Note: the PDK is modified. The flow below ran on ASAP7 with modified .lib files, in which the cells' delays, pin capacitances and power were randomly rescaled. The results are therefore not those of the original ASAP7. The other PDK files (.lef, .gds, wire RC) are unchanged.

$ cat src/rtl/fifo_arb_pkg.sv
// Shared state type, width constants and round-robin search helper
// used by the FIFO write-side arbiter.
package fifo_arb_pkg;

  localparam int MAX_REQ        = 8;
  localparam int PICK_W         = $clog2(MAX_REQ);
  localparam int DEF_NUM_REQ    = 4;
  localparam int DEF_FIFO_DEPTH = 8;
  localparam int ID_W           = $clog2(DEF_NUM_REQ);
  localparam int CRED_W         = $clog2(DEF_FIFO_DEPTH + 1);

  typedef enum logic {
    IDLE   = 1'b0,
    LOCKED = 1'b1
  } arb_state_e;

  typedef struct packed {
    logic              found;
    logic [PICK_W-1:0] idx;
  } rr_pick_t;

  // First valid requester at or after ptr, wrapping within num_req entries.
  function automatic rr_pick_t rr_pick(input logic [MAX_REQ-1:0] valid,
                                       input logic [PICK_W-1:0]  ptr,
                                       input int                 num_req);
    rr_pick_t          res;
    logic [PICK_W-1:0] cand;
    res = '0;
    for (int k = 0; k < MAX_REQ; k++) begin
      cand = PICK_W'((int'(ptr) + k) % num_req);
      if (!res.found && (k < num_req) && valid[cand]) begin
        res.found = 1'b1;
        res.idx   = cand;
      end
    end
    return res;
  endfunction

endpackage

$ cat src/rtl/fifo_credit_ctr.sv
// Free-slot counter mirroring downstream FIFO occupancy; pops seen while
// the counter is already full are ignored and flagged in a sticky error.
module fifo_credit_ctr #(
  parameter int FIFO_DEPTH = 8,
  parameter int CW         = $clog2(FIFO_DEPTH + 1)
) (
  input  logic          clk,
  input  logic          rst,
  input  logic          push,
  input  logic          pop,
  output logic [CW-1:0] credits,
  output logic          err_credit
);

  localparam logic [CW-1:0] FULL_CRED = CW'(FIFO_DEPTH);

  logic [CW-1:0] credits_q, credits_d;
  logic          err_q, err_d;
  logic          at_full, pop_ok, push_ok;

  always_comb begin
    at_full   = (credits_q == FULL_CRED);
    pop_ok    = pop && !at_full;
    push_ok   = push && (credits_q != '0);
    credits_d = credits_q;
    if (push_ok && !pop_ok) begin
      credits_d = credits_q - 1'b1;
    end else if (pop_ok && !push_ok) begin
      credits_d = credits_q + 1'b1;
    end
    err_d = err_q || (pop && at_full);
  end

  always_ff @(posedge clk or negedge rst) begin
    if (!rst) begin
      credits_q <= FULL_CRED;
      err_q     <= 1'b0;
    end else begin
      credits_q <= credits_d;
      err_q     <= err_d;
    end
  end

  assign credits    = credits_q;
  assign err_credit = err_q;

endmodule

$ cat src/rtl/fifo_wr_arbiter.sv
// Round-robin, packet-atomic, credit-gated arbiter in front of a FIFO write port.
// Optional lock watchdog with wdog_evt output is enabled by defining FIFO_ARB_WDOG_EN.
module fifo_wr_arbiter
  import fifo_arb_pkg::*;
#(
  parameter int NUM_REQ     = DEF_NUM_REQ,
  parameter int DATA_WIDTH  = 8,
  parameter int FIFO_DEPTH  = DEF_FIFO_DEPTH,
  parameter int WDOG_CYCLES = 16
) (
  input  logic                             clk,
  input  logic                             rst,
  input  logic [NUM_REQ-1:0]               req_valid,
  input  logic [NUM_REQ-1:0]               req_last,
  input  logic [NUM_REQ*DATA_WIDTH-1:0]    req_data,
  output logic [NUM_REQ-1:0]               req_ready,
  input  logic                             fifo_full,
  input  logic                             fifo_pop,
  output logic                             fifo_we,
  output logic [DATA_WIDTH-1:0]            fifo_wdata,
  output logic [$clog2(NUM_REQ)-1:0]       fifo_wid,
  output logic [$clog2(FIFO_DEPTH+1)-1:0]  credits,
  output logic                             locked,
`ifdef FIFO_ARB_WDOG_EN
  output logic                             wdog_evt,
`endif
  output logic                             err_credit
);

  localparam int IW = $clog2(NUM_REQ);
  localparam int CW = $clog2(FIFO_DEPTH + 1);

  if (NUM_REQ < 2 || NUM_REQ > MAX_REQ || WDOG_CYCLES < 1) begin : g_bad_cfg
    $error("fifo_wr_arbiter: unsupported parameter combination");
  end

  arb_state_e          state_q, state_d;
  logic [IW-1:0]       owner_q, owner_d;
  logic [IW-1:0]       rr_ptr_q, rr_ptr_d;
  logic [IW-1:0]       wid_q, wid_d;
  logic [IW-1:0]       grant_id;
  logic                we_q, we_d;
  logic [DATA_WIDTH-1:0] wdata_q, wdata_d;
  logic                can_push, grant_any, xfer, xfer_last;
  logic [MAX_REQ-1:0]  valid_ext;
  rr_pick_t            pick;

  function automatic logic [IW-1:0] next_id(input logic [IW-1:0] id);
    return (int'(id) == NUM_REQ - 1) ? '0 : id + 1'b1;
  endfunction

  // Same-cycle pops are deliberately not counted, so the FIFO can never overrun.
  assign can_push  = (credits != '0) && !fifo_full;
  assign valid_ext = MAX_REQ'(req_valid);
  assign pick      = rr_pick(valid_ext, PICK_W'(rr_ptr_q), NUM_REQ);

  always_comb begin
    req_ready = '0;
    grant_any = 1'b0;
    grant_id  = owner_q;
    if (state_q == LOCKED) begin
      grant_any = 1'b1;
    end else if (pick.found) begin
      grant_any = 1'b1;
      grant_id  = IW'(pick.idx);
    end
    if (rst && grant_any) begin
      req_ready[grant_id] = can_push;
    end
    xfer      = rst && grant_any && can_push && req_valid[grant_id];
    xfer_last = req_last[grant_id];
  end

`ifdef FIFO_ARB_WDOG_EN
  localparam int WD_W = $clog2(WDOG_CYCLES + 1);
  logic [WD_W-1:0] wdog_cnt_q, wdog_cnt_d;
  logic            wdog_evt_q, wdog_evt_d;
`endif

  always_comb begin
    state_d  = state_q;
    owner_d  = owner_q;
    rr_ptr_d = rr_ptr_q;
    we_d     = xfer;
    wdata_d  = wdata_q;
    wid_d    = wid_q;
    if (xfer) begin
      wdata_d = req_data[grant_id*DATA_WIDTH +: DATA_WIDTH];
      wid_d   = grant_id;
      if (!xfer_last) begin
        state_d = LOCKED;
        owner_d = grant_id;
      end else begin
        state_d  = IDLE;
        rr_ptr_d = next_id(grant_id);
      end
    end
`ifdef FIFO_ARB_WDOG_EN
    wdog_cnt_d = '0;
    wdog_evt_d = 1'b0;
    // Counts only idle owner cycles; a stalled-but-valid owner keeps its count.
    if (state_q == LOCKED && !xfer) begin
      if (!req_valid[owner_q]) begin
        if (int'(wdog_cnt_q) == WDOG_CYCLES - 1) begin
          state_d    = IDLE;
          rr_ptr_d   = next_id(owner_q);
          wdog_evt_d = 1'b1;
        end else begin
          wdog_cnt_d = wdog_cnt_q + 1'b1;
        end
      end else begin
        wdog_cnt_d = wdog_cnt_q;
      end
    end
`endif
  end

  always_ff @(posedge clk or negedge rst) begin
    if (!rst) begin
      state_q  <= IDLE;
      owner_q  <= '0;
      rr_ptr_q <= '0;
      we_q     <= 1'b0;
      wdata_q  <= '0;
      wid_q    <= '0;
    end else begin
      state_q  <= state_d;
      owner_q  <= owner_d;
      rr_ptr_q <= rr_ptr_d;
      we_q     <= we_d;
      wdata_q  <= wdata_d;
      wid_q    <= wid_d;
    end
  end

`ifdef FIFO_ARB_WDOG_EN
  always_ff @(posedge clk or negedge rst) begin
    if (!rst) begin
      wdog_cnt_q <= '0;
      wdog_evt_q <= 1'b0;
    end else begin
      wdog_cnt_q <= wdog_cnt_d;
      wdog_evt_q <= wdog_evt_d;
    end
  end

  assign wdog_evt = wdog_evt_q;
`endif

  fifo_credit_ctr #(
    .FIFO_DEPTH (FIFO_DEPTH),
    .CW         (CW)
  ) u_credit (
    .clk        (clk),
    .rst        (rst),
    .push       (xfer),
    .pop        (fifo_pop),
    .credits    (credits),
    .err_credit (err_credit)
  );

  assign fifo_we    = we_q;
  assign fifo_wdata = wdata_q;
  assign fifo_wid   = wid_q;
  assign locked     = (state_q == LOCKED);

endmodule

$ cat config.mk
export PLATFORM = asap7
export DESIGN_NAME = fifo_wr_arbiter
export DESIGN_NICKNAME = d
export VERILOG_FILES = /design/src/rtl/fifo_arb_pkg.sv /design/src/rtl/fifo_credit_ctr.sv /design/src/rtl/fifo_wr_arbiter.sv
export SDC_FILE = /design/constraint.sdc
export NUM_CORES = 1
export LEC_CHECK = 0
export ABC_CLOCK_PERIOD_IN_PS = 3010
export BUFFER_PORTS_ARGS = -buffer_cell BUFx3_ASAP7_75t_R
export CAP_MARGIN = 15
export CORE_ASPECT_RATIO = 1.4
export CORE_UTILIZATION = 43
export CORNER = WC
export DETAILED_ROUTE_END_ITERATION = 7
export HOLD_SLACK_MARGIN = 6.0
export PLACE_DENSITY = 0.8
export SYNTH_ARGS = -nofsm -noshare
export SYNTH_HDL_FRONTEND = slang
export SYNTH_HIERARCHICAL = 1
export SYNTH_MINIMUM_KEEP_SIZE = 0
export SYNTH_SLANG_ARGS = --single-unit
export WC_NLDM_LIB_FILES = /design/modified/asap7sc7p5t_AO_RVT_SS_nldm_211120.lib /design/modified/asap7sc7p5t_INVBUF_RVT_SS_nldm_220122.lib /design/modified/asap7sc7p5t_OA_RVT_SS_nldm_211120.lib /design/modified/asap7sc7p5t_SIMPLE_RVT_SS_nldm_211120.lib /design/modified/asap7sc7p5t_SEQ_RVT_SS_nldm_220123.lib
$ cat constraint.sdc
# times in ps, capacitances in fF
create_clock -name clk -period 3010 [get_ports clk]
set_input_delay 301 -clock clk [delete_from_list [all_inputs] [get_ports clk]]
set_output_delay 301 -clock clk [all_outputs]
set_load 0.5 [all_outputs]
$ cat asap7_excerpts/config.mk
# Excerpt of asap7/config.mk
# A value set with ?= is a default, which the design's own settings replace.
export DONT_USE_CELLS          = *x1p*_ASAP7* *xp*_ASAP7*
export DONT_USE_CELLS          += SDF* ICG*
export PLACE_DENSITY ?= 0.60
export MIN_ROUTING_LAYER       ?= M2
export MIN_CLK_ROUTING_LAYER   ?= M4
export MAX_ROUTING_LAYER       ?= M7
$ cat asap7_excerpts/tech.lef
# Excerpt of asap7/lef/asap7_tech_1x_201209.lef
LAYER M1
  TYPE ROUTING ;
  DIRECTION VERTICAL ;
  PITCH 0.036 ;
  WIDTH 0.018 ;
END M1
LAYER M2
  TYPE ROUTING ;
  DIRECTION HORIZONTAL ;
  WIDTH 0.018 ;
  PITCH 0.045 0.036 ;
END M2
LAYER M3
  TYPE ROUTING ;
  DIRECTION VERTICAL ;
  PITCH 0.036 ;
  WIDTH 0.018 ;
END M3
LAYER M4
  TYPE ROUTING ;
  DIRECTION HORIZONTAL ;
  PITCH 0.048 ;
  WIDTH 0.024 ;
END M4
LAYER M5
  TYPE ROUTING ;
  DIRECTION VERTICAL ;
  PITCH 0.048 ;
  WIDTH 0.024 ;
END M5
LAYER M6
  TYPE ROUTING ;
  DIRECTION HORIZONTAL ;
  PITCH 0.064 ;
  WIDTH 0.032 ;
END M6
LAYER M7
  TYPE ROUTING ;
  DIRECTION VERTICAL ;
  PITCH 0.064 ;
  WIDTH 0.032 ;
  TYPE ROUTING ;
  DIRECTION VERTICAL ;
END M7
# Excerpt of asap7/lef/asap7sc7p5t_28_R_1x_220121a.lef
SITE asap7sc7p5t
  CLASS CORE ;
  SIZE 0.054 BY 0.270 ;
END asap7sc7p5t
$ cat asap7_excerpts/setRC.tcl
# Excerpt of asap7/setRC.tcl
# Resistance in kohm and capacitance in fF, per um of wire. Final timing uses extracted values instead.
set_layer_rc -layer M2 -resistance 4.62311E-02 -capacitance 1.84542E-01
set_layer_rc -layer M3 -resistance 3.63251E-02 -capacitance 1.53955E-01
set_layer_rc -layer M4 -resistance 2.03083E-02 -capacitance 1.89434E-01
set_layer_rc -layer M5 -resistance 1.93005E-02 -capacitance 1.71593E-01
set_layer_rc -layer M6 -resistance 1.18619E-02 -capacitance 1.76146E-01
set_layer_rc -layer M7 -resistance 1.25311E-02 -capacitance 1.47030E-01
set_wire_rc -signal -resistance 3.23151E-02 -capacitance 1.73323E-01
set_wire_rc -clock -resistance 5.13971E-02 -capacitance 1.44549E-01
$ cat asap7_excerpts/modified/cells.lib
/* Modified .lib (not the original ASAP7 values) */
/* An excerpt, not the whole library; the values are the modified ones that the flow read. Cells:
   for some kinds of gate, the type with the most total area after synthesis of the first run. It
   also covers part of the worst setup path after layout of the first run. Delay tables are given
   for some arcs of that path, cut to the rows and columns near its slews and loads. Where several
   tables fit an arc's edges, the slowest sets its delay; tables that set no delay on this path are
   left out. Further tables are examples, with their first few index points only. All files have the
   units and conditions of the first. Everything else is left out. */
/* /design/modified/asap7sc7p5t_AO_RVT_SS_nldm_211120.lib (modified) */
library (asap7sc7p5t_AO_RVT_SS_nldm_211120) {
  delay_model : table_lookup;
  capacitive_load_unit (1,ff);
  leakage_power_unit : "1pW";
  time_unit : "1ps";
  voltage_unit : "1V";
  input_threshold_pct_fall : 50;
  input_threshold_pct_rise : 50;
  nom_voltage : 0.63;
  output_threshold_pct_fall : 50;
  output_threshold_pct_rise : 50;
  slew_lower_threshold_pct_fall : 10;
  slew_lower_threshold_pct_rise : 10;
  slew_upper_threshold_pct_fall : 90;
  slew_upper_threshold_pct_rise : 90;
  lu_table_template (delay_template_7x7_x1) {
    variable_1 : input_net_transition;
    variable_2 : total_output_net_capacitance;
  }
  power_lut_template (power_template_7x7_x1) {
    variable_1 : input_transition_time;
    variable_2 : total_output_net_capacitance;
  }
  cell (AO21x1_ASAP7_75t_R) {
    area : 0.08748;
    pin (Y) {
      direction : output;
      function : "(A1 * A2) + (B)";
      max_capacitance : 46.08;
      timing () {
        related_pin : "B";
        timing_sense : positive_unate;
        timing_type : combinational;
        when : "(!A1 * A2)";
        cell_fall (delay_template_7x7_x1) {
          index_1 ("20, 40");
          index_2 ("1.44, 2.88");
          values ( \
            "58.51, 70.252", \
            "65.4795, 77.259" \
          );
        }
      }
    }
    pin (A1) {
      direction : input;
      capacitance : 0.550521;
    }
    pin (A2) {
      direction : input;
      capacitance : 0.56523;
    }
    pin (B) {
      direction : input;
      capacitance : 0.566181;
    }
  }
  cell (AO31x2_ASAP7_75t_R) {
    area : 0.23328;
    leakage_power () {
      value : 4701.57;
    }
    pin (Y) {
      direction : output;
      function : "(A1 * A2 * A3) + (B)";
      max_capacitance : 92.16;
      internal_power () {
        related_pin : "B";
        when : "(!A1 * !A2 * !A3)";
        rise_power (power_template_7x7_x1) {
          index_1 ("5, 10");
          index_2 ("1.44, 2.88, 5.76");
          values ( \
            "0.144139, 0.151378, 0.15851", \
            "0.137504, 0.144995, 0.15175" \
          );
        }
      }
    }
    pin (A1) {
      direction : input;
      capacitance : 1.09659;
    }
    pin (A2) {
      direction : input;
      capacitance : 1.01887;
    }
    pin (A3) {
      direction : input;
      capacitance : 1.00888;
    }
    pin (B) {
      direction : input;
      capacitance : 0.919365;
    }
  }
}
/* /design/modified/asap7sc7p5t_INVBUF_RVT_SS_nldm_220122.lib (modified) */
library (asap7sc7p5t_INVBUF_RVT_SS_nldm_211120) {
  lu_table_template (delay_template_7x7_x1) {
    variable_1 : input_net_transition;
    variable_2 : total_output_net_capacitance;
  }
  cell (BUFx3_ASAP7_75t_R) {
    area : 0.08748;
    pin (Y) {
      direction : output;
      function : "A";
      max_capacitance : 92.16;
      timing () {
        related_pin : "A";
        timing_sense : positive_unate;
        timing_type : combinational;
        cell_fall (delay_template_7x7_x1) {
          index_1 ("20, 40");
          index_2 ("5.76, 11.52, 23.04");
          values ( \
            "66.1304, 83.0316, 115.065", \
            "77.873, 94.7673, 126.573" \
          );
        }
      }
    }
    pin (A) {
      direction : input;
      capacitance : 0.493674;
    }
  }
  cell (BUFx6f_ASAP7_75t_R) {
    area : 0.1458;
    leakage_power () {
      value : 5884.02;
    }
    pin (Y) {
      direction : output;
      function : "A";
      max_capacitance : 184.32;
    }
    pin (A) {
      direction : input;
      capacitance : 0.940162;
    }
  }
  cell (INVx1_ASAP7_75t_R) {
    area : 0.04374;
    leakage_power () {
      value : 961.735;
    }
    pin (Y) {
      direction : output;
      function : "!A";
      max_capacitance : 46.08;
    }
    pin (A) {
      direction : input;
      capacitance : 0.4688;
    }
  }
  cell (INVx3_ASAP7_75t_R) {
    area : 0.0729;
    pin (Y) {
      direction : output;
      function : "!A";
      max_capacitance : 92.16;
      timing () {
        related_pin : "A";
        timing_sense : negative_unate;
        timing_type : combinational;
        cell_fall (delay_template_7x7_x1) {
          index_1 ("40, 80");
          index_2 ("1.44, 2.88, 5.76");
          values ( \
            "24.6868, 32.2039, 43.2716", \
            "32.9875, 43.3805, 59.4226" \
          );
        }
      }
    }
    pin (A) {
      direction : input;
      capacitance : 1.33016;
    }
  }
}
/* /design/modified/asap7sc7p5t_OA_RVT_SS_nldm_211120.lib (modified) */
library (asap7sc7p5t_OA_RVT_SS_nldm_211120) {
  lu_table_template (delay_template_7x7_x1) {
    variable_1 : input_net_transition;
    variable_2 : total_output_net_capacitance;
  }
  cell (OA211x2_ASAP7_75t_R) {
    area : 0.11664;
    pin (Y) {
      direction : output;
      function : "(A1 * B * C) + (A2 * B * C)";
      max_capacitance : 92.16;
      timing () {
        related_pin : "B";
        timing_sense : positive_unate;
        timing_type : combinational;
        when : "(A1 * A2 * C)";
        cell_fall (delay_template_7x7_x1) {
          index_1 ("10, 20, 40, 80");
          index_2 ("1.44, 2.88, 5.76");
          values ( \
            "77.2038, 86.0438, 99.9345", \
            "81.7515, 90.5878, 104.457", \
            "91.7262, 100.556, 114.493", \
            "113.312, 121.909, 135.772" \
          );
        }
      }
    }
    pin (A1) {
      direction : input;
      capacitance : 0.484194;
    }
    pin (A2) {
      direction : input;
      capacitance : 0.515101;
    }
    pin (B) {
      direction : input;
      capacitance : 0.390488;
    }
    pin (C) {
      direction : input;
      capacitance : 0.401417;
    }
  }
  cell (OAI21x1_ASAP7_75t_R) {
    area : 0.11664;
    leakage_power () {
      value : 1851.93;
    }
    pin (Y) {
      direction : output;
      function : "(!A1 * !A2) + (!B)";
      max_capacitance : 46.08;
    }
    pin (A1) {
      direction : input;
      capacitance : 1.10022;
    }
    pin (A2) {
      direction : input;
      capacitance : 0.935573;
    }
    pin (B) {
      direction : input;
      capacitance : 1.24929;
    }
  }
}
/* /design/modified/asap7sc7p5t_SIMPLE_RVT_SS_nldm_211120.lib (modified) */
library (asap7sc7p5t_SIMPLE_RVT_SS_nldm_211120) {
  lu_table_template (delay_template_7x7_x1) {
    variable_1 : input_net_transition;
    variable_2 : total_output_net_capacitance;
  }
  power_lut_template (power_template_7x7_x1) {
    variable_1 : input_transition_time;
    variable_2 : total_output_net_capacitance;
  }
  cell (AND3x1_ASAP7_75t_R) {
    area : 0.08748;
    leakage_power () {
      value : 2397.4;
    }
    pin (Y) {
      direction : output;
      function : "(A * B * C)";
      max_capacitance : 46.08;
      timing () {
        related_pin : "A";
        timing_sense : positive_unate;
        timing_type : combinational;
        cell_rise (delay_template_7x7_x1) {
          index_1 ("5, 10");
          index_2 ("0.72, 1.44, 2.88");
          values ( \
            "44.3373, 52.4029, 66.3955", \
            "46.0109, 54.029, 68.0616" \
          );
        }
      }
      internal_power () {
        related_pin : "C";
        rise_power (power_template_7x7_x1) {
          index_1 ("5, 10");
          index_2 ("0.72, 1.44");
          values ( \
            "0.111464, 0.115606", \
            "0.108804, 0.112854" \
          );
        }
      }
    }
    pin (A) {
      direction : input;
      capacitance : 0.581588;
    }
    pin (B) {
      direction : input;
      capacitance : 0.541801;
    }
    pin (C) {
      direction : input;
      capacitance : 0.540964;
    }
  }
  cell (FAx1_ASAP7_75t_R) {
    area : 0.20412;
    leakage_power () {
      value : 3736.29;
    }
    pin (CON) {
      direction : output;
      function : "(!A * !B) + (!A * !CI) + (!B * !CI)";
      max_capacitance : 46.08;
      timing () {
        related_pin : "CI";
        timing_sense : negative_unate;
        timing_type : combinational;
        when : "(!A * B)";
        cell_rise (delay_template_7x7_x1) {
          index_1 ("10, 20, 40");
          index_2 ("1.44, 2.88");
          values ( \
            "45.8155, 67.7198", \
            "49.0132, 71.0275", \
            "56.0978, 78.3357" \
          );
        }
      }
    }
    pin (SN) {
      direction : output;
      function : "(A * B * !CI) + (A * !B * CI) + (!A * B * CI) + (!A * !B * !CI)";
      max_capacitance : 46.08;
    }
    pin (A) {
      direction : input;
      capacitance : 1.71505;
    }
    pin (B) {
      direction : input;
      capacitance : 1.87657;
    }
    pin (CI) {
      direction : input;
      capacitance : 1.42402;
    }
  }
  cell (NAND2x1_ASAP7_75t_R) {
    area : 0.08748;
    leakage_power () {
      value : 1682.83;
    }
    pin (Y) {
      direction : output;
      function : "(!A) + (!B)";
      max_capacitance : 46.08;
      timing () {
        related_pin : "A";
        timing_sense : negative_unate;
        timing_type : combinational;
        cell_rise (delay_template_7x7_x1) {
          index_1 ("10, 20, 40");
          index_2 ("0.72, 1.44");
          values ( \
            "17.9272, 23.0931", \
            "21.7448, 26.8793", \
            "28.9406, 34.8209" \
          );
        }
      }
    }
    pin (A) {
      direction : input;
      capacitance : 0.980393;
    }
    pin (B) {
      direction : input;
      capacitance : 0.979911;
    }
  }
  cell (NOR2x1_ASAP7_75t_R) {
    area : 0.08748;
    leakage_power () {
      value : 2353.4;
    }
    pin (Y) {
      direction : output;
      function : "(!A * !B)";
      max_capacitance : 46.08;
      timing () {
        related_pin : "A";
        timing_sense : negative_unate;
        timing_type : combinational;
        cell_rise (delay_template_7x7_x1) {
          index_1 ("5, 10, 20");
          index_2 ("0.72, 1.44, 2.88");
          values ( \
            "23.2876, 31.0533, 46.4151", \
            "26.0133, 33.8365, 49.2615", \
            "30.7317, 38.6134, 54.1322" \
          );
        }
      }
    }
    pin (A) {
      direction : input;
      capacitance : 0.968411;
    }
    pin (B) {
      direction : input;
      capacitance : 0.984324;
    }
  }
  cell (OR3x1_ASAP7_75t_R) {
    area : 0.08748;
    leakage_power () {
      value : 1213.76;
    }
    pin (Y) {
      direction : output;
      function : "(A) + (B) + (C)";
      max_capacitance : 46.08;
    }
    pin (A) {
      direction : input;
      capacitance : 0.659015;
    }
    pin (B) {
      direction : input;
      capacitance : 0.613084;
    }
    pin (C) {
      direction : input;
      capacitance : 0.613709;
    }
  }
  cell (OR3x2_ASAP7_75t_R) {
    area : 0.10206;
    pin (Y) {
      direction : output;
      function : "(A) + (B) + (C)";
      max_capacitance : 92.16;
      timing () {
        related_pin : "A";
        timing_sense : positive_unate;
        timing_type : combinational;
        cell_fall (delay_template_7x7_x1) {
          index_1 ("80, 160, 320");
          index_2 ("11.52, 23.04, 46.08");
          values ( \
            "127.68, 164.232, 233.707", \
            "149.441, 186.52, 255.929", \
            "178.852, 216.457, 286.731" \
          );
        }
      }
    }
    pin (A) {
      direction : input;
      capacitance : 0.659688;
    }
    pin (B) {
      direction : input;
      capacitance : 0.610512;
    }
    pin (C) {
      direction : input;
      capacitance : 0.645955;
    }
  }
  cell (TIEHIx1_ASAP7_75t_R) {
    area : 0.04374;
    leakage_power () {
      value : 1.06081;
    }
    pin (H) {
      direction : output;
      function : "1";
    }
  }
  cell (XNOR2x1_ASAP7_75t_R) {
    area : 0.17496;
    leakage_power () {
      value : 5982.53;
    }
    pin (Y) {
      direction : output;
      function : "(A * B) + (!A * !B)";
      max_capacitance : 46.08;
      timing () {
        related_pin : "A";
        timing_sense : positive_unate;
        timing_type : combinational;
        when : "B";
        cell_rise (delay_template_7x7_x1) {
          index_1 ("5, 10, 20");
          index_2 ("0.72, 1.44, 2.88");
          values ( \
            "28.5161, 31.952, 37.5838", \
            "29.9656, 33.3218, 39.1598", \
            "33.4342, 36.6667, 42.3678" \
          );
        }
      }
    }
    pin (A) {
      direction : input;
      capacitance : 1.1702;
    }
    pin (B) {
      direction : input;
      capacitance : 1.17761;
    }
  }
}
/* /design/modified/asap7sc7p5t_SEQ_RVT_SS_nldm_220123.lib (modified) */
library (asap7sc7p5t_SEQ_RVT_SS_nldm_220123) {
  lu_table_template (delay_template_7x7) {
    variable_1 : input_net_transition;
    variable_2 : total_output_net_capacitance;
  }
  power_lut_template (passive_power_template_7x1) {
    variable_1 : input_transition_time;
  }
  cell (DFFASRHQNx1_ASAP7_75t_R) {
    area : 0.37908;
    leakage_power () {
      value : 4164.57;
    }
    pin (QN) {
      direction : output;
      function : "IQN";
      max_capacitance : 46.08;
      timing () {
        related_pin : "CLK";
        timing_sense : non_unate;
        timing_type : rising_edge;
        cell_rise (delay_template_7x7) {
          index_1 ("5, 10, 20");
          index_2 ("0.72, 1.44");
          values ( \
            "109.346, 121.136", \
            "112.017, 123.828", \
            "117.409, 129.231" \
          );
        }
      }
    }
    pin (CLK) {
      direction : input;
      capacitance : 0.360205;
      internal_power () {
        when : "(!D * !RESETN * !SETN * !QN)";
        rise_power (passive_power_template_7x1) {
          index_1 ("5, 10");
          values ( \
            "0.396941, 0.394002" \
          );
        }
      }
    }
    pin (D) {
      direction : input;
      capacitance : 0.438083;
    }
    pin (RESETN) {
      direction : input;
      capacitance : 0.584341;
    }
    pin (SETN) {
      direction : input;
      capacitance : 0.85192;
    }
    ff (IQN,IQNN) {
      clear : "!SETN";
      clocked_on : "CLK";
      next_state : "!D";
      preset : "!RESETN";
    }
  }
}
(results with the modified .lib)
# [Word-level counts from Yosys, hierarchy flattened]
# Cells that the tools add are included.
[word_totals] inputBits=44 wordCells=83 register_bits=21 output_inout_bits=21
[op_classes] n_reduce_logical=28 order_cmp=6 bitwise_logic=5 eq_ne=2 shifts=1 muxes=27 add_sub_neg=6
[ops] cell="32-bit by 6-bit variable part select with 8-bit output" count=1
[ops] cell="4-bit 2-to-1 mux" count=7
[ops] cell="1-bit logical AND" count=13
[ops] cell="3-bit by 4-bit less-than comparator with 1-bit output (second input constant)" count=3
[ops] cell="1-bit 2-to-1 mux" count=10
[ops] cell="1-bit binary-select mux with 3-bit select" count=3
[ops] cell="1-bit logical NOT" count=7
[ops] cell="1-bit binary-select mux with 2-bit select" count=3
[ops] cell="2-bit 2-to-1 mux" count=3
[ops] cell="2-bit OR reduction" count=3
[ops] cell="2-bit by 1-bit adder with 2-bit output (second input constant)" count=2
[ops] cell="2-bit adder (second input constant)" count=2
[ops] cell="4-bit by 1-bit adder with 4-bit output (second input constant)" count=1
[ops] cell="4-bit AND" count=1
[ops] cell="4-bit == test (second input constant)" count=1
[ops] cell="2-bit by 4-bit less-than comparator with 1-bit output (second input constant)" count=1
[ops] cell="2-bit AND reduction" count=2
[ops] cell="4-bit nonzero test" count=1
[ops] cell="4-bit by 1-bit subtractor with 4-bit output (second input constant)" count=1
[ops] cell="1-bit AND (first input constant)" count=3
[ops] cell="2-bit by 3-bit less-than comparator with 1-bit output (second input constant)" count=1
[ops] cell="1-bit demux with 2-bit select" count=1
[ops] cell="2-bit by 1-bit == test with 1-bit output (second input constant)" count=1
[ops] cell="2-bit by 1-bit >= comparator with 1-bit output (second input constant)" count=1
[ops] cell="other kinds (3)" count=3

# [Logic depth before layout (Yosys ltp)]
# Gate-level depths: netlist of the first run.
[depth] ltp_word=23 ltp_mapped=17 depth_no_buf=14

# [Hierarchy]
# The synthesis of the first run kept the hierarchy.
[modules_own_cells] mod="fifo_wr_arbiter" area_per_inst_um2=23.824 cells_each=184 seq_area_each_um2=6.065 n_inst=1
[modules_own_cells] mod="fifo_credit_ctr" area_per_inst_um2=5.963 cells_each=48 seq_area_each_um2=1.895 n_inst=1

# [Least setup slack after synthesis of the first run]
# No wires, ideal clock.
[synth_path] kind="in2reg" start="input port req_valid[3]" end="register u_credit.credits_q[2], in the netlist u_credit/credits[2]" n_path_buf=3 stages=16 slack_ps=1715.6 arrival_time_ps=1239.6 required_ps=2955.2 setup_time_ps=54.8 path_cell_list="BUFx3 > OR4x1 > NAND2x1 > AOI221x1 > OR3x1 > BUFx6f > NAND3x2 > INVx1 > BUFx3 > OA21x2 > OA21x2 > FAx1 > INVx1 > OR3x1 > NAND2x1 > AO221x1"
[synth_via] elab_chain_len=21 elab_cells_between_ends=33 classes_between="mux: 19; reduce/logical: 14"
[synth_lines] item="start: declaration" line="fifo_wr_arbiter.sv:13" source="input logic [NUM_REQ-1:0] req_valid,"
[synth_lines] item="1-bit binary-select mux with 2-bit select" line="fifo_arb_pkg.sv:31" source="if (!res.found && (k < num_req) && valid[cand]) begin"
[synth_lines] item="1-bit 2-to-1 mux (implied by the code)" line="fifo_arb_pkg.sv:31"
[synth_lines] item="4-bit 2-to-1 mux" line="fifo_arb_pkg.sv:31"
[synth_lines] item="1-bit logical NOT" line="fifo_arb_pkg.sv:31"
[synth_lines] item="1-bit logical AND" line="fifo_arb_pkg.sv:31"
[synth_lines] item="4-bit 2-to-1 mux" line="fifo_arb_pkg.sv:31"
[synth_lines] item="1-bit logical NOT" line="fifo_arb_pkg.sv:31"
[synth_lines] item="1-bit logical AND" line="fifo_arb_pkg.sv:31"
[synth_lines] item="[... 6 more ...]"
[synth_lines] item="1-bit binary-select mux with 2-bit select / 1-bit logical AND (equally long branches)" line="fifo_wr_arbiter.sv:70" source="xfer = rst && grant_any && can_push && req_valid[grant_id];"
[synth_lines] item="1-bit 2-to-1 mux (implied by the code) / 1-bit logical AND (equally long branches)" line="fifo_wr_arbiter.sv:70"
[synth_lines] item="1-bit logical AND (*)" line="fifo_wr_arbiter.sv:70"
[synth_lines] item="net we_d" line="fifo_wr_arbiter.sv:42" source="logic we_q, we_d;"
[synth_lines] item="1-bit logical AND (*)" line="fifo_credit_ctr.sv:24" source="push_ok = push && (credits_q != '0);"
[synth_lines] item="1-bit logical NOT" line="fifo_credit_ctr.sv:28" source="end else if (pop_ok && !push_ok) begin"
[synth_lines] item="1-bit logical AND" line="fifo_credit_ctr.sv:28"
[synth_lines] item="2-bit nonzero test (no line)"
[synth_lines] item="end signal: assignment" line="fifo_credit_ctr.sv:39" source="credits_q <= credits_d;"
[synth_lines] item="end: declaration" line="fifo_credit_ctr.sv:17" source="logic [CW-1:0] credits_q, credits_d;"
# Mark *: on every way through the listed nets, which the timed path passes. The rest lies on a longest branch. The select of a mux whose other input is x is not followed.
# A chain may end at the register's enable or synchronous reset.

# [Worst setup path after layout of the first run]
[layout_path] start="input port req_valid[2]" end="register u_credit.credits_q[2], in the netlist u_credit/credits[2]"
# Same word-level chain as after synthesis.

# [The excerpt's cells in the synthesized netlist of the first run]
[synth_cell_usage] cell_type="DFFASRHQNx1" count=21 area_um2=7.961
[synth_cell_usage] cell_type="AND3x1" count=27 area_um2=2.362
[synth_cell_usage] cell_type="AO31x2" count=8 area_um2=1.866
[synth_cell_usage] cell_type="OAI21x1" count=14 area_um2=1.633
[synth_cell_usage] cell_type="AO21x1" count=17 area_um2=1.487
[synth_cell_usage] cell_type="INVx1" count=26 area_um2=1.137
[synth_cell_usage] cell_type="NAND2x1" count=10 area_um2=0.875
[synth_cell_usage] cell_type="OR3x1" count=10 area_um2=0.875
[synth_cell_usage] cell_type="BUFx6f" count=5 area_um2=0.729
[synth_cell_usage] cell_type="BUFx3" count=7 area_um2=0.612
[synth_cell_usage] cell_type="OA211x2" count=5 area_um2=0.583
[synth_cell_usage] cell_type="INVx3" count=3 area_um2=0.219
[synth_cell_usage] cell_type="FAx1" count=1 area_um2=0.204
[synth_cell_usage] cell_type="XNOR2x1" count=1 area_um2=0.175
[synth_cell_usage] cell_type="OR3x2" count=1 area_um2=0.102
[synth_cell_usage] cell_type="NOR2x1" count=1 area_um2=0.087
[synth_cell_usage] cell_type="TIEHIx1" count=2 area_um2=0.087
[synth_cell_usage] cell_type="other types (17)" count=73 area_um2=8.792
[synth_cell_usage] cell_type="all cells" count=232 area_um2=29.787

# [Slew, load and delay along the final worst setup path of the first run]
# With extracted wires. A load is pins plus wire; the timer also models wire resistance, so a delay can differ from the table's value at that load.
[layout_launch] kind="in2reg" port_arrival_ps=301.0
[layout_arcs] cell_type="BUFx3" pins="A to Y" edges="rise to rise" wire_delay_in_ps=0.0 input_transition_ps=0.1 output_load_fF=6.03 arc_delay_ps=52.0
[layout_arcs] cell_type="INVx3" pins="A to Y" edges="rise to fall" wire_delay_in_ps=0.7 input_transition_ps=59.9 output_load_fF=1.94 arc_delay_ps=31.8
[layout_arcs] cell_type="OA211x2" pins="B to Y" edges="fall to fall" wire_delay_in_ps=0.1 input_transition_ps=33.7 output_load_fF=0.61 arc_delay_ps=83.5
[layout_arcs] cell_type="AO21x1" pins="B to Y" edges="fall to fall" wire_delay_in_ps=0.0 input_transition_ps=28.5 output_load_fF=1.54 arc_delay_ps=62.3
[layout_arcs] cell_type="AO221x2" pins="A1 to Y" edges="fall to fall" wire_delay_in_ps=0.1 input_transition_ps=35.4 output_load_fF=0.67 arc_delay_ps=84.2
[layout_arcs] cell_type="BUFx3" pins="A to Y" edges="fall to fall" wire_delay_in_ps=0.1 input_transition_ps=28.5 output_load_fF=21.51 arc_delay_ps=114.1
[layout_arcs] cell_type="OR3x2" pins="A to Y" edges="fall to fall" wire_delay_in_ps=2.2 input_transition_ps=140.8 output_load_fF=12.73 arc_delay_ps=146.9
[layout_arcs] cell_type="NAND3x2" pins="B to Y" edges="fall to rise" wire_delay_in_ps=1.0 input_transition_ps=104.3 output_load_fF=14.08 arc_delay_ps=101.4
[layout_arcs] cell_type="INVx1" pins="A to Y" edges="rise to fall" wire_delay_in_ps=1.4 input_transition_ps=158.7 output_load_fF=5.78 arc_delay_ps=139.1
[layout_arcs] cell_type="OA21x2" pins="B to Y" edges="fall to fall" wire_delay_in_ps=0.5 input_transition_ps=155.7 output_load_fF=0.60 arc_delay_ps=81.0
[layout_arcs] cell_type="OA21x2" pins="B to Y" edges="fall to fall" wire_delay_in_ps=0.0 input_transition_ps=22.7 output_load_fF=1.59 arc_delay_ps=45.1
[layout_arcs] cell_type="FAx1" pins="CI to CON" edges="fall to rise" wire_delay_in_ps=0.1 input_transition_ps=28.4 output_load_fF=2.07 arc_delay_ps=61.6
[layout_arcs] cell_type="INVx1" pins="A to Y" edges="rise to fall" wire_delay_in_ps=0.1 input_transition_ps=128.9 output_load_fF=1.58 arc_delay_ps=67.2
[layout_arcs] cell_type="OR3x1" pins="C to Y" edges="fall to fall" wire_delay_in_ps=0.1 input_transition_ps=74.1 output_load_fF=1.63 arc_delay_ps=76.1
[layout_arcs] cell_type="NAND2x1" pins="A to Y" edges="fall to rise" wire_delay_in_ps=0.1 input_transition_ps=36.3 output_load_fF=0.67 arc_delay_ps=27.2
[layout_arcs] cell_type="AO221x1" pins="B1 to Y" edges="rise to rise" wire_delay_in_ps=0.1 input_transition_ps=27.2 output_load_fF=0.64 arc_delay_ps=58.9
[layout_path_end] arrival_time_ps=1539.9 required_ps=3093.8 slack_ps=1553.9

(results with the modified .lib)
==> results of run 1 <==
-- critical path: stages --
cell and delay (ps):
BUFx3_ASAP7_75t_R 52, INVx3_ASAP7_75t_R 32, OA211x2_ASAP7_75t_R 83, AO21x1_ASAP7_75t_R 62, AO221x2_ASAP7_75t_R 84, BUFx3_ASAP7_75t_R 114
OR3x2_ASAP7_75t_R 147, NAND3x2_ASAP7_75t_R 101, INVx1_ASAP7_75t_R 139, OA21x2_ASAP7_75t_R 81, OA21x2_ASAP7_75t_R 45, FAx1_ASAP7_75t_R 62
INVx1_ASAP7_75t_R 67, OR3x1_ASAP7_75t_R 76, NAND2x1_ASAP7_75t_R 27, AO221x1_ASAP7_75t_R 59
-- power by group through the flow --
stage                     Clock (µW)  Combinational, µW  Sequential, µW
final                           3.59               45.7            23.6
after global routing            3.76               48.0            23.8
after CTS                       3.59               45.9            23.5
after detailed placement           0               45.8            23.9
after global placement             0               45.2            23.9
after floorplan                    0               42.8            22.3
-- cells in the mapped netlist (2+ instances only) --
library cell / instances
BUFx2_ASAP7_75t_R: 7
OR3x1_ASAP7_75t_R: 10
OR4x1_ASAP7_75t_R: 5
INVx2_ASAP7_75t_R: 3
DFFASRHQNx1_ASAP7_75t_R: 21
AND4x1_ASAP7_75t_R: 4
INVx3_ASAP7_75t_R: 3
AOI21x1_ASAP7_75t_R: 15
AO221x1_ASAP7_75t_R: 3
AO21x1_ASAP7_75t_R: 17
OA21x2_ASAP7_75t_R: 13
OR2x2_ASAP7_75t_R: 2
AND2x2_ASAP7_75t_R: 4
BUFx4f_ASAP7_75t_R: 2
AOI211x1_ASAP7_75t_R: 8
BUFx6f_ASAP7_75t_R: 5
TIEHIx1_ASAP7_75t_R: 2
OA211x2_ASAP7_75t_R: 5
INVx1_ASAP7_75t_R: 26
NAND2x1_ASAP7_75t_R: 10
OAI21x1_ASAP7_75t_R: 14
AO31x2_ASAP7_75t_R: 8
BUFx12f_ASAP7_75t_R: 2
AND3x1_ASAP7_75t_R: 27
BUFx3_ASAP7_75t_R: 7
-- how the worst min path moves through the flow --
stage / startpoint / to / slack (ps) / cells after the start
5_1_grt: u_credit/err_credit / u_credit/err_credit / 120 / 1
4_1_cts: u_credit/err_credit / u_credit/err_credit / 114 / 1
6_report: u_credit/err_credit / u_credit/err_credit / 114 / 1
2_1_floorplan: u_credit/err_credit / u_credit/err_credit / 108 / 1
3_5_place_dp: u_credit/err_credit / u_credit/err_credit / 116 / 1
3_3_place_gp: u_credit/err_credit / u_credit/err_credit / 113 / 1
-- flip-flops by register name, summed over array words and instances, names as in the netlist --
register and flops:
locked 1, fifo_wid 2, u_credit/credits 4, u_credit/err_credit 1, owner_q 2, fifo_wdata 8, rr_ptr_q 2, fifo_we 1
-- per-layer routing --
metal  GRT usage [%]  vias up  routed length, µm
M4              1.39       43                 53
M5              4.63        0                 54
M1                 -      921                  -
M2              15.4     1253                198
M7                 0        -                  0
M3              15.1      147                318
M6                 0        0                  0
-- stage by stage --
step	instances	total power, µW	setup slack [ps]
final	371	72.9	1554
after global routing	371	75.6	1512
after CTS	371	73.0	1561
after detailed placement	367	69.7	1424
after global placement	367	69.1	1454
after floorplan	251	65.1	1716
-- area by class of cell --
| cell class | instances | area (µm²) |
|---|---|---|
| clock buffer | 4 | 0.423 |
| fill | 378 | 31.3 |
| inverter | 32 | 1.53 |
| multi-input combinational | 154 | 17.6 |
| sequential | 21 | 7.96 |
| tap | 72 | 2.10 |
| tie | 21 | 0.919 |
| timing repair buffer | 67 | 5.86 |
-- kinds of logic after synthesis --
kind of cell	after synthesis	synth area share (%)
compound gates	85	36.7
simple gates	67	21.1
buf+inv	55	13.9
flops	21	26.7
other cells	2	0.294
xor+xnor	1	0.587
fa+ha+maj	1	0.685
==> results, run 1 <==
- The net count of the finished layout is 345.
- The total global routing track utilization is 7.45%.
- The first global-routing pass estimated 1020 µm of wire.
- Once placement finished, the instance area stood at roughly 36 µm².
- The largest net degree at the start of global routing is 26.
- After detailed routing, the number of vias per cell comes to 6.37.
- Among all flip-flop cells after synthesis, the most frequent one is DFFASRHQNx1_ASAP7_75t_R.
- The post-synthesis area per instance is 0.128 µm².
- The count of vias placed by the detailed router is 2,364.
- Compared with the post-synthesis result, the final layout area differs by 22.3%.
- The cell count of the worst reg-to-reg path is 15.
- The post-route cell area is 36.4 µm².
- At the pin with the least slew margin, the transition time is 228 ps.
- The area of the die is 107 µm².
- Leaving out fill and tap cells, the most frequent cells in the layout are BUFx3_ASAP7_75t_R (67), AND3x1_ASAP7_75t_R (27), INVx1_ASAP7_75t_R (26).
- The quantity of gates resized following cts is 0.
- The headroom to the max-slew limit is roughly 29%.
- The total DRC errors in the routed layout is 0.
- The largest buffer count on any clock path is 2.
- Summed over all instances, the cell type with the most area after synthesis is DFFASRHQNx1_ASAP7_75t_R.
- The number of core rows is 36.
- The clock root buffer master is BUFx2_ASAP7_75t_R.
- The number of endpoints with negative hold slack in the final report came to 0.
- The iteration count of the initial detailed-routing pass is 2.
- In this run the worst path has a maximum fanout of 25.
- In the final layout, the share of cells above drive strength 1 is around two fifths.
- The fraction of registers with async set or reset after synthesis is 100%.
- The number of violations reported at the end of detailed-routing iteration 0 is 57.
- At the worst endpoint, the arrival time is between 1500 and 2000 ps.
- Of the total power, the clock network draws 4.9%.
- In this run the cell area of the synthesized design comes to 29.8 µm².
- The utilization after layout is 53.8%.
- For this configuration, the core starts out at a cell density of 44.0%.
- After routing, the total negative slack on setup checks comes to 0 ps.
- The total CTS buffers is 3.
- For this run, the register share of the synthesized area comes to 26.7%.
- In this run the critical register-to-register path is launched from locked.
- STA classifies the critical path endpoint as a flop.
- The number of max-slew violations in the final report came to 0.
- The maximum clock frequency is between 600 and 700 MHz.
- 0 antenna diodes ended up in the layout.
- The die is approximately 12 µm tall.
- Cell internal power was estimated by the tool at 45.9 µW.
- The routability congestion estimate from global placement is between 0.5 and 0.6.
- The share of the clock period used by the worst path after layout is 48.4%.
- The total overflow left after global routing is 0.
- CTS built an H-tree with a depth of 1.
- The launching element type of the critical path is an input pin.
- Buffers placed on the I/O ports in this run total 64.
- Clock skew on the completed layout was measured at 14.5 ps.
- The I/O pin count is 65.
- The max-cap check violation count is 0.
- Sorting the synthesized cells by area gives the leading types as DFFASRHQNx1_ASAP7_75t_R (27%), AND3x1_ASAP7_75t_R (7.9%), AO31x2_ASAP7_75t_R (6.3%).
- The number of different library cells used by synthesis comes to 34.
- The critical path required time is about 3100 ps.
- The flow ran to the end, and the final reports show no timing, DRC or antenna violations.
- The path class of the lowest-slack min-delay path is reg2reg.
- TritonCTS built the clock tree.
- From left edge to right edge, the die measures 9.03 µm.
- The clock-pin transition on the worst setup and hold timing paths is about 90 ps.
- The share of total power dissipated in combinational logic is 62.7%.
- Setup repair after global routing left no endpoint under its margin.
- The synthesized design contains 21 register bits.
- The cell count after synthesis is between 200 and 250.
- Subtracting the final worst setup slack from the clock period gives ~1500 ps.
- The number of hold buffers added after CTS was 0.
- Detailed placement ended at an HPWL of approximately 520 µm.
- The critical path class is in2reg.
- Power spread over the standard cell area amounts to 2000 nW/µm².
- The net load switching power is approximately 27 µW.
- Per report_power, the sequential group accounts for roughly a third of the total.
- The routed wirelength normalized by instance count is roughly 1.7 µm.
- The tree built by TritonCTS fans out to 21 sinks.
- The worst register-to-register path has a setup slack of about 1600 ps.
- The worst register-to-register path ends at u_credit/credits[2].
- The leakage power summed over all cells is approximately 0.44 µW.
- The first element of the critical path is req_valid[2].
- The total wire length is around 630 µm.
- The share of total power consumed by net switching is 36.4%.
- The clock reaches the later pin of the worst-skew pair after about 120 ps.
- The most common library cell in the layout ignoring fill and taps is BUFx3_ASAP7_75t_R.
- In this run the biggest area consumer among cell types represents 26.7% of the synthesized area.
- The final setup violation count is 0.
- The worst-case IR drop observed on VDD is 0.000434 V.
- Yosys printed 33 warnings.
- The worst hold margin is roughly 110 ps.
- The number of routed nets with antenna violations is 0.
- The placeable core region is about 68 µm².
- Once the clock tree was built, the setup fixing pass inserted 0 buffers.
- The number of global-route vias before repair is between 2,000 and 2,500.
- The most critical setup path has its endpoint at u_credit/credits[2].
No activity file was read; power rests on OpenSTA's default activity.
==> run 2: changes to the inputs <==
--- a/config.mk
+++ b/config.mk
@@ -5,7 +5,7 @@
 export SDC_FILE = /design/constraint.sdc
 export NUM_CORES = 1
 export LEC_CHECK = 0
-export ABC_CLOCK_PERIOD_IN_PS = 3010
+export ABC_CLOCK_PERIOD_IN_PS = 1220
 export BUFFER_PORTS_ARGS = -buffer_cell BUFx3_ASAP7_75t_R
 export CAP_MARGIN = 15
 export CORE_ASPECT_RATIO = 1.4
@@ -13,7 +13,7 @@
 export CORNER = WC
 export DETAILED_ROUTE_END_ITERATION = 7
 export HOLD_SLACK_MARGIN = 6.0
-export PLACE_DENSITY = 0.8
+export PLACE_DENSITY = 0.82
 export SYNTH_ARGS = -nofsm -noshare
 export SYNTH_HDL_FRONTEND = slang
 export SYNTH_HIERARCHICAL = 1
==> constraint.sdc (replaced) <==
# times in ps, capacitances in fF
create_clock -name clk -period 1220 [get_ports clk]
set_input_delay 122 -clock clk [delete_from_list [all_inputs] [get_ports clk]]
set_output_delay 122 -clock clk [all_outputs]
set_load 0.5 [all_outputs]
(results with the modified .lib)
==> results, run 2 (synthesis results as in run 1) <==
- The number of global-route vias before repair is 2,321 (+1.5%).
- The cell count of the worst reg-to-reg path was 14 (-1).
- The family of cells with the greatest summed delay on the critical path is compound AO/OA/AOI/OAI gates.
- The total cell area at the placement stage is 36.3 µm² (+0.97%).
- The max-cap check violation count is 0 (unchanged).
- The placeable core region is 67.7 µm² (unchanged).
- The number of max-slew violations in the final report is 0 (unchanged).
- The maximum clock frequency is 866 MHz.
- STA classifies the critical path startpoint as a flop.
- The data arrival time of the critical path is 1252 ps (-288 ps).
- The die span in x came to 9.03 µm (unchanged).
- The post-CTS repair timing setup buffer count is 0 (unchanged).
- The run finished with clean final reports.
- The final total power came to 178 µW (+140%).
- The number of flip-flops in the largest register is 8 (unchanged).
- The starting utilization of the core area is 44.0% (unchanged).
- The reg2reg setup slack is 65 ps (-1512 ps).
- The delay of the slowest cell on the worst path is 205 ps (+58 ps).
- The final setup violation count came to 0 (unchanged).
- The number of routed nets with antenna violations came to 0 (unchanged).
- The placed wire-length estimate after detailed placement came to 515 µm (-0.85%).
- The iteration count of the initial detailed-routing pass was 2 (unchanged).
- The number of endpoints with negative hold slack in the final report was 0 (unchanged).
- The total global routing track utilization is 7.48% (+0.030 points).
- The largest buffer count on any clock path was 2 (unchanged).
- The count of vias placed by the detailed router came to 2,354 (-0.42%).
- Traced cell by cell, the critical path runs through INVx2 -> OA211x2 -> AO21x1 -> AO221x2 -> OR3x2 -> NAND3x2 -> INVx1 -> OA21x2 -> OA21x2 -> FAx1 -> INVx1 -> OR3x1 -> NAND2x1 -> AO221x1.
- The total DRC errors in the routed layout is 0 (unchanged).
- The power density normalized to cell area is 4860 nW/µm² (+140%).
- The quantity of gates resized following cts came to 0 (unchanged).
- The clock latency on the worst-skew pair is 120 ps (about the same).
- The clock period minus worst slack is ~1200 ps.
- The number of violations reported at the end of detailed-routing iteration 0 is 21 (-63%).
- The library cells used most frequently in the layout, excluding fill and tap cells, are BUFx3_ASAP7_75t_R (71), AND3x1_ASAP7_75t_R (27), INVx1_ASAP7_75t_R (26).
- The routed wirelength normalized by instance count came to 1.67 µm (-1.0%).
- The net count of the finished layout was 350 (+1.4%).
- The area of the die is 107 µm² (unchanged).
- The average via count per standard cell was 6.26 (-1.7%).
- The worst setup timing slack at the placement stage was 74.4 ps (-1350 ps).
- TritonCTS built the clock tree.
- The clock-pin transition on the worst setup and hold timing paths is 88 ps (-2 ps).
- The sink count of the clock tree was 21 (unchanged).
- The final worst slack was 65.0 ps (-1489 ps).
- The startpoint of the worst register-to-register path is rr_ptr_q[1].
- The library cell used most frequently in the layout, excluding fill and tap cells, is BUFx3_ASAP7_75t_R.
- The wire length of the first global-routing pass is 1020 µm (unchanged).
- The cell with the largest stage delay on the worst path is DFFASRHQNx1_ASAP7_75t_R.
- The die outline height is 11.8 µm (unchanged).
- The I/O pin count is 65 (unchanged).
- The routability congestion estimate from global placement is 0.512 (-7.3%).
- The largest net degree at the start of global routing is 25 (-3.8%).
- The headroom to the max-slew limit came to 39.7% (+11 points).
- The growth of design area from synthesis to finish is 23.2%.
- The leakage power summed over all cells was 0.442 µW (+1.1%).
- The number of core rows is 36 (unchanged).
- The quantity of hold-fixing buffers added after cts is 1 (+1).
- The total wire length came to 627 µm (+0.32%).
- The share of the clock period used by the worst path after layout is 94.7%.
- The critical path class is reg2reg.
- The total CTS buffers is 3 (unchanged).
- Setup repair after global routing left no endpoint under its margin.
- The final worst clock skew is 11.1 ps (-3.40 ps).
- The post-route cell area is 36.7 µm² (+0.80%).
- The type of destination of the critical path is a flop.
- The worst-path maximum fanout is 11 (-56%).
- The CTS H-tree depth is 1 (unchanged).
- The capture instance of the worst register-to-register path is u_credit/credits[2].
- The number of buffer and inverter stages on the critical path was 3 (-2).
- The clock root buffer master is BUFx2_ASAP7_75t_R.
- The path class of the lowest-slack min-delay path is in2async.
- The largest voltage drop on the vdd net is 0.00105 V (+140%).
- The critical path required time was 1317 ps (-1777 ps).
- The proportion of layout cells with a drive suffix above 1 is 39.5% (+1.0 points).
- The total negative setup slack came to 0 ps (unchanged).
- The remaining global-route overflow is 0 (unchanged).
- The count of buffers inserted at the top-level ports is 64 (unchanged).
- The count of antenna diodes in the layout came to 0 (unchanged).
- The worst-margin pin slew was 193 ps (-34.5 ps).
## run 2: area by class of cell
| cell class | instances | area, µm² |
|---|---|---|
| fill | 390 | 31.0 |
| timing repair buffer | 72 | 6.28 |
| tie | 21 | 0.919 |
| multi-input combinational | 154 | 17.6 |
| tap | 72 | 2.10 |
| inverter | 32 | 1.53 |
| sequential | 21 | 7.96 |
| clock buffer | 4 | 0.292 |
## run 2: metrics by stage
stage | hold WS (ps) | util, % | cells
6_report | 33.3 | 54.2 | 376
3_5_place_dp | 113 | 53.7 | 371
3_3_place_gp | 113 | 53.7 | 371
4_1_cts | 31.9 | 54.2 | 376
2_1_floorplan | 59.9 | - | 251
5_1_grt | 34.0 | 54.2 | 376
## run 2: power by group
part	leakage, µW	switching, µW	internal (µW)
Sequential	0.0539	7.72	49.9
Clock	0.00392	4.37	2.54
Combinational	0.384	53.4	59.9
## run 2: how the worst max path moves through the flow
stage,start,to,slack [ps],cells after the start
6_report,rr_ptr_q[1],u_credit/credits[2],65,14
2_1_floorplan,rr_ptr_q[1],u_credit/credits[2],92,17
4_1_cts,rr_ptr_q[1],u_credit/credits[2],66,14
5_1_grt,locked,u_credit/credits[2],15,14
3_5_place_dp,rr_ptr_q[1],u_credit/credits[2],74,14
3_3_place_gp,rr_ptr_q[1],u_credit/credits[2],96,14
## run 2: layer usage
layer / global-route usage (%) / up-vias / wire length, µm
M7: 0 / - / 0
M3: 15.5 / 138 / 312
M6: 0 / 0 / 0
M2: 15.2 / 1243 / 207
M1: - / 930 / -
M4: 0.992 / 43 / 48
M5: 4.99 / 0 / 59
